File: src/rtl/sync_fifo.sv
// Single-clock FIFO with registered read data and full/empty flags.
// Pointers carry one extra wrap bit so full and empty are distinguishable.
module sync_fifo #(
  parameter int unsigned Addr_width = 5,
  parameter int unsigned Data_width = 8
) (
  input  logic                  clk,
  input  logic                  rst,
  input  logic                  Wr_en,
  input  logic [Data_width-1:0] Wr_data,
  input  logic                  Rd_en,
  output logic [Data_width-1:0] Rd_data,
  output logic                  Full,
  output logic                  Empty
);

  localparam int unsigned Depth = 2 ** Addr_width;
  localparam logic [Addr_width:0] PtrOne = (Addr_width + 1)'(1);

  logic [Data_width-1:0] mem_q [Depth];
  logic [Addr_width:0]   wr_ptr_q, wr_ptr_d;
  logic [Addr_width:0]   rd_ptr_q, rd_ptr_d;
  logic [Data_width-1:0] rd_data_q, rd_data_d;
  logic                  wr_accept, rd_accept;
  logic [Addr_width-1:0] wr_addr, rd_addr;

  assign wr_addr = wr_ptr_q[Addr_width-1:0];
  assign rd_addr = rd_ptr_q[Addr_width-1:0];

  assign Empty = (wr_ptr_q == rd_ptr_q);
  assign Full  = (wr_addr == rd_addr) && (wr_ptr_q[Addr_width] != rd_ptr_q[Addr_width]);

  // Each side judged on current flags only; no empty-FIFO bypass.
  assign wr_accept = Wr_en & ~Full;
  assign rd_accept = Rd_en & ~Empty;

  always_comb begin
    wr_ptr_d  = wr_ptr_q;
    rd_ptr_d  = rd_ptr_q;
    rd_data_d = rd_data_q;
    if (wr_accept) begin
      wr_ptr_d = wr_ptr_q + PtrOne;
    end
    if (rd_accept) begin
      rd_ptr_d  = rd_ptr_q + PtrOne;
      rd_data_d = mem_q[rd_addr];
    end
  end

  always_ff @(posedge clk or posedge rst) begin
    if (rst) begin
      wr_ptr_q  <= '0;
      rd_ptr_q  <= '0;
      rd_data_q <= '0;
    end else begin
      wr_ptr_q  <= wr_ptr_d;
      rd_ptr_q  <= rd_ptr_d;
      rd_data_q <= rd_data_d;
    end
  end

  // Storage is deliberately left out of reset.
  always_ff @(posedge clk) begin
    if (wr_accept) begin
      mem_q[wr_addr] <= Wr_data;
    end
  end

  assign Rd_data = rd_data_q;

endmodule

File: config.mk
export PLATFORM = ihp-sg13g2
export DESIGN_NAME = sync_fifo
export DESIGN_NICKNAME = d
export VERILOG_FILES = /design/src/rtl/sync_fifo.sv
export SDC_FILE = /design/constraint.sdc
export NUM_CORES = 1
export LEC_CHECK = 0
export BUFFER_PORTS_ARGS = -buffer_cell sg13g2_buf_2
export CAP_MARGIN = 20
export CORE_AREA = 20 20 210 213
export DETAILED_ROUTE_END_ITERATION = 10
export DIE_AREA = 0 0 230 233
export GPL_ROUTABILITY_DRIVEN = 0
export PLACE_DENSITY_LB_ADDON = 0.05
export REMOVE_ABC_BUFFERS = 1
export SYNTH_ARGS = -nofsm -noshare
export SYNTH_HDL_FRONTEND = slang
export SYNTH_SLANG_ARGS = --single-unit
File: constraint.sdc
create_clock -name clk -period 3.5 [get_ports clk]
set_clock_uncertainty 0.2 [all_clocks]
set_input_delay 1.05 -clock clk [delete_from_list [all_inputs] [get_ports clk]]
set_output_delay 1.05 -clock clk [all_outputs]
set_load 0.005 [all_outputs]
After elaboration in Yosys (flattened, before gate mapping):

Memories as Yosys holds them, arrays and structs flattened. A register that Yosys moved wholly into a read port is not among the register bits.
Cells that the tools add are included.

* add/sub/neg operators: 2
* $mul: 0
* div/mod/pow operators: 0
* magnitude comparators: 0
* eq/ne operators: 3
* shifts and indexed selects: 0
* muxes and demuxes: 2
* bitwise gates (word level): 4
* reduce and logical (&&, ||, !) cells: 1

Operator list (number)
* 6-bit by 1-bit adder with 6-bit output (second input constant): 2
* 6-bit equality test: 1
* 5-bit equality test: 1
* 1-bit AND: 2
* 1-bit two-way mux: 2
* 1-bit inverter: 2
* 1-bit logical AND: 1
* 1-bit != test: 1

* flip-flop bits (word level): 12
* latch bits: 0
* memory bits (writable): 256
* ROM bits: 0
* input bits: 12
* output and inout port bits: 10
* word-level logic and storage cells: 15
* memories: 1

Memories
* mem_q: depth 32, bits a word 8, read ports 1, clocked after Yosys merged registers in 1, write ports 1, RTL line 20 `logic [Data_width-1:0] mem_q [Depth];`

Logic depth before layout (Yosys ltp):

Gate-level depths: netlist of the first run.

* depth in word-level cells: 6
* gate-level depth with buffers: 9
* depth with buffers taken out: 6

Least setup slack after synthesis of the first run:

Ideal clock, no wire load.

* path type: input-to-reg
* start: in Wr_en
* end: mem mem_q[24][0]
* setup time: 0.122 ns
* arrival time: 1.818 ns
* required time: 3.178 ns
* setup slack: 1.360 ns
* stages: 7
* buffers on the path: 2
* path through: inv_1 a21oi_2 and3_1 buf_2 nor2b_1 buf_2 mux2_1

* longest elaborated chain between the ends: 3

Ends and longest elaborated chain
* from (decl): RTL line 9 `input logic Wr_en,`
* 1-bit AND: RTL line 34 `assign wr_accept = Wr_en & ~Full;`
* 1-bit two-way mux: RTL line 64 `if (wr_accept) begin`
* 1-bit two-way mux (implied by the code): RTL line 65 `mem_q[wr_addr] <= Wr_data;`
* to (decl): RTL line 20

Every way passes these cells.

Worst setup path after layout of the first run:

* start: reg wr_ptr_q[1]
* end: out Full

* longest elaborated chain between the ends: 2

Ends and longest elaborated chain
* from (decl): RTL line 21 `logic [Addr_width:0] wr_ptr_q, wr_ptr_d;`
* from (signal assigned): RTL line 56 `wr_ptr_q <= wr_ptr_d;`
* 5-bit equality test: RTL line 31 `assign Full = (wr_addr == rd_addr) && (wr_ptr_q[Addr_width] != rd_ptr_q[Addr_width]);`
* 1-bit logical AND: RTL line 31
* to (decl): RTL line 13 `output logic Full,`

Every way passes these cells.

==> results of run 1 <==
stage by stage:
stage | cell area (um^2) | power [mW] | setup WS (ns) | TNS, ns
2_1_floorplan | 24400 | 9.15 | -0.365 | -28.33
3_3_place_gp | 25200 | 9.78 | 0.905 | 0
3_5_place_dp | 25200 | 9.85 | 0.870 | 0
4_1_cts | 27200 | 12.6 | 1.06 | 0
5_1_grt | 27200 | 13.1 | 0.938 | 0
6_report | 27200 | 12.6 | 1.06 | 0
logic make-up after synthesis:
family          after synthesis  synth area share, %
compound gates               75                 3.53
buf+inv                     112                 4.12
simple gates                127                 4.78
xor+xnor                     18                 1.11
flops                       276                 57.6
mux                         315                 28.8
other cells                   1               0.0309
worst paths after layout:
check,from,to,slack [ns],cells past startpoint
worst max register to register,rd_ptr_q[0]$_DFFE_PP0P_,Rd_data[1]$_DFFE_PP0P_,1.12,8
min in group asynchronous,rst,wr_ptr_q[5]$_DFFE_PP0P_,0.94,2
worst min-delay path,mem_q[29][3]$_DFFE_PP_,mem_q[29][3]$_DFFE_PP_,0.11,1
worst max-delay path,wr_ptr_q[1]$_DFFE_PP0P_,Full,1.06,5
worst min register to register,mem_q[29][3]$_DFFE_PP_,mem_q[29][3]$_DFFE_PP_,0.11,1
max in group asynchronous,rst,Rd_data[1]$_DFFE_PP0P_,1.59,4
sequential cells by signal (all words and copies together) (netlist names):
| name | cells |
|---|---|
| mem_q | 256 |
| rd_ptr_q | 6 |
| Rd_data | 8 |
| wr_ptr_q | 6 |
synth_stat cells (all sizes together), types with 10 or more instances:
cell type / count / area share [%]
mux4: 53 / 8.6
a221oi: 14 / 0.87
dfrbpq: 276 / 58
inv: 12 / 0.28
nand2b: 24 / 0.93
buf: 100 / 3.8
nor2b: 12 / 0.46
mux2: 262 / 20
a22oi: 17 / 0.79
nor2: 19 / 0.59
xnor2: 11 / 0.68
nor3: 12 / 0.59
a21o: 10 / 0.54
nand2: 32 / 0.99
o21ai: 28 / 1.1
where the power goes:
part	internal, mW	total [mW]	switching [mW]
Combinational	1.79	3.20	1.41
Sequential	6.15	6.68	0.527
Clock	1.84	2.77	0.922
layout make-up:
type | instances | area (um^2) | share of cell area (%)
sequential | 276 | 13500 | 49.7
multi-input combinational | 535 | 8990 | 33.0
clock buffer | 49 | 2030 | 7.45
tie | 256 | 1860 | 6.83
timing repair buffer | 96 | 735 | 2.70
inverter | 12 | 65.3 | 0.240
clock inverter | 1 | 10.9 | 0.0400
routing by layer:
| layer | global-route usage [%] | wire, um | up-vias | part of all wire [%] |
|---|---|---|---|---|
| Metal2 | 24.7 | 21600 | 3541 | 52 |
| Metal4 | 0.0968 | 822 | 4 | 2.0 |
| Metal3 | 17.3 | 18900 | 145 | 46 |
| Metal5 | 0 | 53 | - | 0.13 |
| Metal1 | - | - | 3953 | - |
==> reports/results.tsv, run 1 <==
metric	value	unit
cap_violations	0	
outcome	finished, final reports clean	
cp_slowest_stage_delay	0.26	ns
initial_core_util	65.5	%
postSynthCellCount	924	
layout_common_cells	dfrbpq_1 (276), mux2_1 (262), tiehi (256)	
nets	1233	
first_pass_iters	5	
ant_nets	0	
yosys_warnings	1	
worst_pin_slew	0.548	ns
seq_area_frac_synth	57.6	%
setup_viol	0	
final_common_cell	dfrbpq_1	
max_freq	410	MHz
crit_arrival	1.19	ns
cts_made_buffers	44	
hold_class	register to register	
synth_area	0.0235	mm^2
drive_above_1_share	6.37	%
cts-resized-gates	0	
crit_chain	xor2_1 -> nor3_2 -> nand2_1 -> nor2_1 -> buf_2	
hpwlAfterDp	31.2	mm
p_leak	741	nW
hold_violations	0	
fin_crit	2.44	ns
ir_drop	10.3	mV
p_per_area	465	mW/mm^2
maxSlewHeadroom	78.1	%
finalCritPeriodShare	69.7	%
ys.flop_type	dfrbpq_1	
std_cell_rows	50	
criticalPathCategory	register to primary output	
stdcell_count	1225	
synthToLayoutAreaGrowth	15.8	%
coreArea	0.0358	mm^2
die_y	233	um
die_width	230	um
root_buffer	buf_8	
cts_tree	built	
drv_fanout	0	
tap_cells	0	
crit_path_end_kind	primary output	
drt_wl_total	41.4	mm
drc	0	
cp_max_fo	7	
hold_slack	0.113	ns
crit_family	simple AND/OR/NAND/NOR gates	
vias	7643	
avgViaCountPerCell	6.24	
grt_pass1_wl	62.5	mm
cts_buffer_depth	3	
postSynthAreaPerCell	25.4	um^2
grt_max_degree	9	
ys_types	32	
h-tree-depth	3	
wire_per_inst	33.8	um
critical_path_required	2.25	ns
drv_slew	0	
grt_pass1_vias	8245	
rsz0062_at_grt	false	
clock_latency	0.30	ns
place_inst	1175	
fillers	1368	
overflow	0	
first_iter_violations	438	
grtUsageTotal	10.4	%
grt_antenna_before_repair	0	
diodes	0	
portBuffers	21	
critPathSlowestCell	dfrbpq_1	
utilization	75.9	%
dieArea	0.0536	mm^2
crit_buf_inv	1	
cts.sinks	276	
clk_pin_slew	0.03	ns
ys_ff_latch	276	
cts_setup_buffers	0	
cp-start-kind	register	
cts_hold_buffers	0	
io_pins	22	
Note: power is estimated with default switching activity, not from simulation.
==> run 2, diff against run 1 <==
--- a/config.mk
+++ b/config.mk
@@ -7,9 +7,9 @@
 export LEC_CHECK = 0
 export BUFFER_PORTS_ARGS = -buffer_cell sg13g2_buf_2
 export CAP_MARGIN = 20
-export CORE_AREA = 20 20 210 213
+export CORE_AREA = 20 20 218 221
 export DETAILED_ROUTE_END_ITERATION = 10
-export DIE_AREA = 0 0 230 233
+export DIE_AREA = 0 0 238 241
 export GPL_ROUTABILITY_DRIVEN = 0
 export PLACE_DENSITY_LB_ADDON = 0.05
 export REMOVE_ABC_BUFFERS = 1
==> constraint.sdc (replaced) <==
create_clock -name clk -period 2.5 [get_ports clk]
set_clock_uncertainty 0.2 [all_clocks]
set_input_delay 0.75 -clock clk [delete_from_list [all_inputs] [get_ports clk]]
set_output_delay 0.75 -clock clk [all_outputs]
set_load 0.005 [all_outputs]
==> reports/results.tsv, run 2 (synthesis gave the netlist of run 1 again) <==
metric	value	unit	change
coreArea	0.0389	mm^2	was 0.0358 mm^2
fin_tns_setup	0	ns	unchanged
p_per_area	645	mW/mm^2	was 465 mW/mm^2
first_pass_iters	5		unchanged
cts_made_buffers	44		unchanged
outcome	finished, final reports clean		unchanged
fillers	1593		was 1368
nets	1256		was 1233
cp-start-kind	register		unchanged
cp-endpoint	Full		unchanged
first_iter_violations	396		was 438
cts.sinks	276		unchanged
setup_viol	0		unchanged
cts_setup_buffers	0		unchanged
cts_tree	built		unchanged
hold_class	register to register		unchanged
final_common_cell	dfrbpq_1		unchanged
hpwlAfterDp	30.1	mm	was 31.2 mm
startpoint	wr_ptr_q[1]$_DFFE_PP0P_		unchanged
cts_hold_buffers	0		unchanged
overflow	0		unchanged
grt_antenna_before_repair	0		unchanged
clock_latency	0.30	ns	about the same
layout_common_cells	dfrbpq_1 (276), mux2_1 (262), tiehi (256)		unchanged
io_pins	22		unchanged
worst_pin_slew	0.458	ns	was 0.548 ns
grt_max_degree	9		unchanged
largest_reg_flops	256		unchanged
synthToLayoutAreaGrowth	16.6	%	was 15.8%
r2r-start	rd_ptr_q[0]$_DFFE_PP0P_		unchanged
crit_arrival	1.30	ns	was 1.19 ns
root_buffer	buf_8		unchanged
drive_above_1_share	6.97	%	was 6.37%
grtUsageTotal	9.45	%	was 10.4%
cp_num_cells	6		was 5
dieArea	0.0574	mm^2	was 0.0536 mm^2
cts-resized-gates	0		unchanged
top_register	mem_q		unchanged
crit_chain	buf_1 -> xor2_1 -> nor3_2 -> nand2_1 -> nor2_1 -> buf_2		was xor2_1 -> nor3_2 -> nand2_1 -> nor2_1 -> buf_2
cp_slowest_stage_delay	0.22	ns	was 0.26 ns
crit_buf_inv	2		was 1
p_total	17.7	mW	was 12.6 mW
drc	0		unchanged
crit_path_end_kind	primary output		unchanged
grt_pass1_wl	61.7	mm	was 62.5 mm
cts_buffer_depth	3		unchanged
initial_core_util	60.4	%	was 65.5%
grt_pass1_vias	8240		was 8245
portBuffers	21		unchanged
p_leak	921	nW	was 741 nW
wire_per_inst	32.8	um	was 33.8 um
ir_drop	7.90	mV	was 10.3 mV
ant_nets	0		unchanged
fin_crit	2.25	ns	
vias	7604		was 7643
critical_path_required	1.55	ns	was 2.25 ns
critPathSlowestCell	dfrbpq_1		unchanged
diodes	0		unchanged
rsz0062_at_grt	false		unchanged
avgViaCountPerCell	6.09		was 6.24
std_cell_rows	52		was 50
crit_family	simple AND/OR/NAND/NOR gates		unchanged
max_freq	444	MHz	
drv_slew	0		unchanged
h-tree-depth	3		unchanged
cp_max_fo	5		was 7
die_y	241	um	was 233 um
criticalPathCategory	register to primary output		unchanged
worstReg2RegEnd	Rd_data[5]$_DFFE_PP0P_		was Rd_data[1]$_DFFE_PP0P_
maxSlewHeadroom	81.7	%	was 78.1%
finalCritPeriodShare	90.1	%	
die_width	238	um	was 230 um
cap_violations	0		unchanged
drv_fanout	0		unchanged
reg2regPathDepth	9		was 8
drt_wl_total	40.9	mm	was 41.4 mm
tap_cells	0		unchanged
clk_pin_slew	0.03	ns	about the same
hold_violations	0		unchanged
r2r_setup_slack	0.44	ns	was 1.12 ns
run 2: cell count changes in the layout (fill, tap and decap cells not counted), sizes merged:
| cell | previous run | this run |
|---|---|---|
| buf | 145 | 168 |
run 2: where the power goes:
part	internal (mW)	switching [mW]	total, mW
Sequential	8.61	0.691	9.30
Clock	2.58	1.30	3.89
Combinational	2.52	1.97	4.49
Total	13.7	3.96	17.7
run 2: worst register-to-register path: stages, from the launching register on:
cell and delay [ns]:
dfrbpq_1 0.31, buf_1 0.23, buf_1 0.25, buf_1 0.22, mux2_1 0.22, nor2b_1 0.09, o21ai_1 0.11, and2_1 0.10
a22oi_1 0.11, o21ai_1 0.08
run 2: per-stage QoR:
stage | setup slack [ns] | hold slack, ns | area [um^2] | instances | util [%]
final | 0.249 | 0.0904 | 27400 | 1248 | 70.5
after global routing | 0.141 | 0.0992 | 27400 | 1248 | 70.5
after CTS | 0.241 | 0.0922 | 27400 | 1248 | 70.5
after detailed placement | 0.260 | 0.0843 | 25300 | 1198 | 65.2
after global placement | 0.265 | 0.0765 | 25300 | 1198 | 65.2
after floorplan | -1.32 | 0.0702 | 24400 | 1079 | -
run 2: how the worst min path moves through the flow:
stage / start / to / slack, ns / cells after the start
after CTS: Rd_data[6]$_DFFE_PP0P_ / Rd_data[6]$_DFFE_PP0P_ / 0.09 / 2
after global routing: Rd_data[6]$_DFFE_PP0P_ / Rd_data[6]$_DFFE_PP0P_ / 0.1 / 2
after detailed placement: Rd_data[6]$_DFFE_PP0P_ / Rd_data[6]$_DFFE_PP0P_ / 0.08 / 2
final: Rd_data[6]$_DFFE_PP0P_ / Rd_data[6]$_DFFE_PP0P_ / 0.09 / 2
after floorplan: Rd_data[5]$_DFFE_PP0P_ / Rd_data[5]$_DFFE_PP0P_ / 0.07 / 2
after global placement: Rd_data[6]$_DFFE_PP0P_ / Rd_data[6]$_DFFE_PP0P_ / 0.08 / 2
run 2: cell type report:
class	count	area, um^2	share of cell area, %
clock buffer	49	2030	7.40
clock inverter	1	10.9	0.0398
inverter	12	65.3	0.239
multi-input combinational	535	8990	32.8
sequential	276	13500	49.4
tie	256	1860	6.78
timing repair buffer	119	918	3.35
run 2: metal layers:
metal	wire, um	track usage [%]	vias up
Metal5	94	0	-
Metal4	1340	0.0688	4
Metal3	18800	15.5	132
Metal2	20700	23.1	3473
Metal1	-	-	3995
==> run 3, diff against run 2 <==
--- a/config.mk
+++ b/config.mk
@@ -12,7 +12,6 @@
 export DIE_AREA = 0 0 238 241
 export GPL_ROUTABILITY_DRIVEN = 0
 export PLACE_DENSITY_LB_ADDON = 0.05
-export REMOVE_ABC_BUFFERS = 1
 export SYNTH_ARGS = -nofsm -noshare
 export SYNTH_HDL_FRONTEND = slang
 export SYNTH_SLANG_ARGS = --single-unit
==> reports/results.tsv, run 3 (synthesis gave the netlist of run 1 again) <==
metric	value	unit	change
cp_max_fo	8		was 5
clock_latency	0.30	ns	about the same
largest_reg_flops	256		unchanged
hpwlAfterDp	31.5	mm	was 30.1 mm
first_iter_violations	448		was 396
wl_metal4	1.11	mm	was 1.34 mm
top_register	mem_q		unchanged
p_leak	915	nW	was 921 nW
drv_slew	0		unchanged
topRoutingLayerUsed	Metal5		unchanged
ir_drop	13.9	mV	was 7.90 mV
drt_wl_total	41.5	mm	was 40.9 mm
cp_num_cells	5		was 6
clk_pin_slew	0.03	ns	about the same
multiInputGateArea	0.00899	mm^2	unchanged
r2r-start	rd_ptr_q[0]$_DFFE_PP0P_		unchanged
drive_above_1_share	6.98	%	was 6.97%
cts_made_buffers	44		unchanged
fin_tns_setup	0	ns	unchanged
hold_class	register to register		unchanged
reg2regPathDepth	7		was 9
drc	0		unchanged
fin_crit	2.17	ns	was 2.25 ns
maxSlewHeadroom	83.4	%	was 81.7%
die_width	238	um	unchanged
h-tree-depth	3		unchanged
outcome	finished, final reports clean		unchanged
r2r_setup_slack	0.34	ns	was 0.44 ns
criticalPathCategory	register to primary output		unchanged
grt_max_degree	9		unchanged
cp_common_cell	nor2_1		
metal2_length	20.9	mm	was 20.7 mm
crit_path_end_kind	primary output		unchanged
overflow	0		unchanged
cts_tree	built		unchanged
p_total	17.7	mW	about the same
grt_pass1_wl	63.1	mm	was 61.7 mm
die_y	241	um	unchanged
crit_arrival	1.22	ns	was 1.30 ns
root_buffer	buf_8		unchanged
final_common_cell	dfrbpq_1		unchanged
cp-start-kind	register		unchanged
critical_path_required	1.55	ns	about the same
cts_hold_buffers	0		unchanged
worstReg2RegEnd	Rd_data[2]$_DFFE_PP0P_		was Rd_data[5]$_DFFE_PP0P_
grt_antenna_before_repair	0		unchanged
cap_violations	0		unchanged
startpoint	rd_ptr_q[0]$_DFFE_PP0P_		was wr_ptr_q[1]$_DFFE_PP0P_
crit_buf_inv	1		was 2
cts-resized-gates	0		unchanged
std_cell_rows	52		unchanged
io_pins	22		unchanged
hold_violations	0		unchanged
cts.sinks	276		unchanged
register_area	0.0135	mm^2	unchanged
synthToLayoutAreaGrowth	17.0	%	was 16.6%
vias	7663		was 7604
diodes	0		unchanged
initial_core_util	60.4	%	unchanged
rsz0062_at_grt	false		unchanged
ant_nets	0		unchanged
wire_per_inst	32.9	um	was 32.8 um
layout_common_cells	dfrbpq_1 (276), mux2_1 (262), tiehi (256)		unchanged
avgViaCountPerCell	6.08		was 6.09
grt_pass1_vias	8442		was 8240
worst_pin_slew	0.417	ns	was 0.458 ns
cp_slowest_stage_delay	0.36	ns	was 0.22 ns
coreArea	0.0389	mm^2	unchanged
portBuffers	21		unchanged
grtUsageTotal	9.66	%	was 9.45%
nets	1268		was 1256
setup_viol	0		unchanged
first_pass_iters	4		was 5
drv_fanout	0		unchanged
finalCritPeriodShare	86.7	%	was 90.1%
cts_setup_buffers	0		unchanged
cp-endpoint	Empty		was Full
dieArea	0.0574	mm^2	unchanged
max_freq	461	MHz	was 444 MHz
critPathSlowestCell	dfrbpq_1		unchanged
cts_buffer_depth	3		unchanged
p_per_area	644	mW/mm^2	was 645 mW/mm^2
crit_chain	xor2_1 -> nor2_1 -> nand2_1 -> nor2_1 -> buf_2		was buf_1 -> xor2_1 -> nor3_2 -> nand2_1 -> nor2_1 -> buf_2
wl_metal3	19.4	mm	was 18.8 mm
crit_family	flip-flops		was simple AND/OR/NAND/NOR gates
tap_cells	0		unchanged
fillers	1597		was 1593
-- run 3: worst reg2reg max path: cells and delay by family, from the launching register on --
family	cells	stage delay (ns)
multiplexers	2	0.51
AO/OA/AOI/OAI	2	0.29
flip-flops	1	0.36
buffers and inverters	2	0.50
AND/OR/NAND/NOR	1	0.18
-- run 3: worst min-delay path by stage --
| stage | depth (start not counted) | from | endpoint |
|---|---|---|---|
| 2_1_floorplan | 2 | Rd_data[5]$_DFFE_PP0P_ | Rd_data[5]$_DFFE_PP0P_ |
| 3_3_place_gp | 1 | mem_q[19][7]$_DFFE_PP_ | mem_q[19][7]$_DFFE_PP_ |
| 3_5_place_dp | 1 | mem_q[27][2]$_DFFE_PP_ | mem_q[27][2]$_DFFE_PP_ |
| 4_1_cts | 1 | mem_q[27][2]$_DFFE_PP_ | mem_q[27][2]$_DFFE_PP_ |
| 5_1_grt | 1 | mem_q[13][3]$_DFFE_PP_ | mem_q[13][3]$_DFFE_PP_ |
| 6_report | 1 | mem_q[27][2]$_DFFE_PP_ | mem_q[27][2]$_DFFE_PP_ |
-- run 3: metal layers --
layer	vias up	global-route usage, %
Metal5	-	0
Metal3	142	16.3
Metal1	4020	-
Metal2	3499	22.9
Metal4	2	0.191
-- run 3: final cells by class --
cell class | instances | area share (%)
Clock buffer | 49 | 7.37
Timing Repair Buffer | 131 | 3.68
Sequential cell | 276 | 49.2
Tie cell | 256 | 6.76
Multi-Input combinational cell | 535 | 32.7
Clock inverter | 1 | 0.0396
Inverter | 12 | 0.238
-- run 3: through the flow --
step	worst slack (ns)	hold WS (ns)	cell area (um^2)	util, %	instances
floorplan	0.660	0.0702	25300	-	1179
global placement	0.330	0.106	25400	65.5	1210
detailed placement	0.297	0.108	25400	65.5	1210
CTS	0.329	0.115	27500	70.7	1260
global route	0.231	0.122	27500	70.7	1260
finish	0.333	0.111	27500	70.7	1260
-- run 3: where the power goes --
part | switching, mW | internal (mW)
sequential | 0.740 | 8.61
clock | 1.30 | 2.58
combinational | 1.95 | 2.52
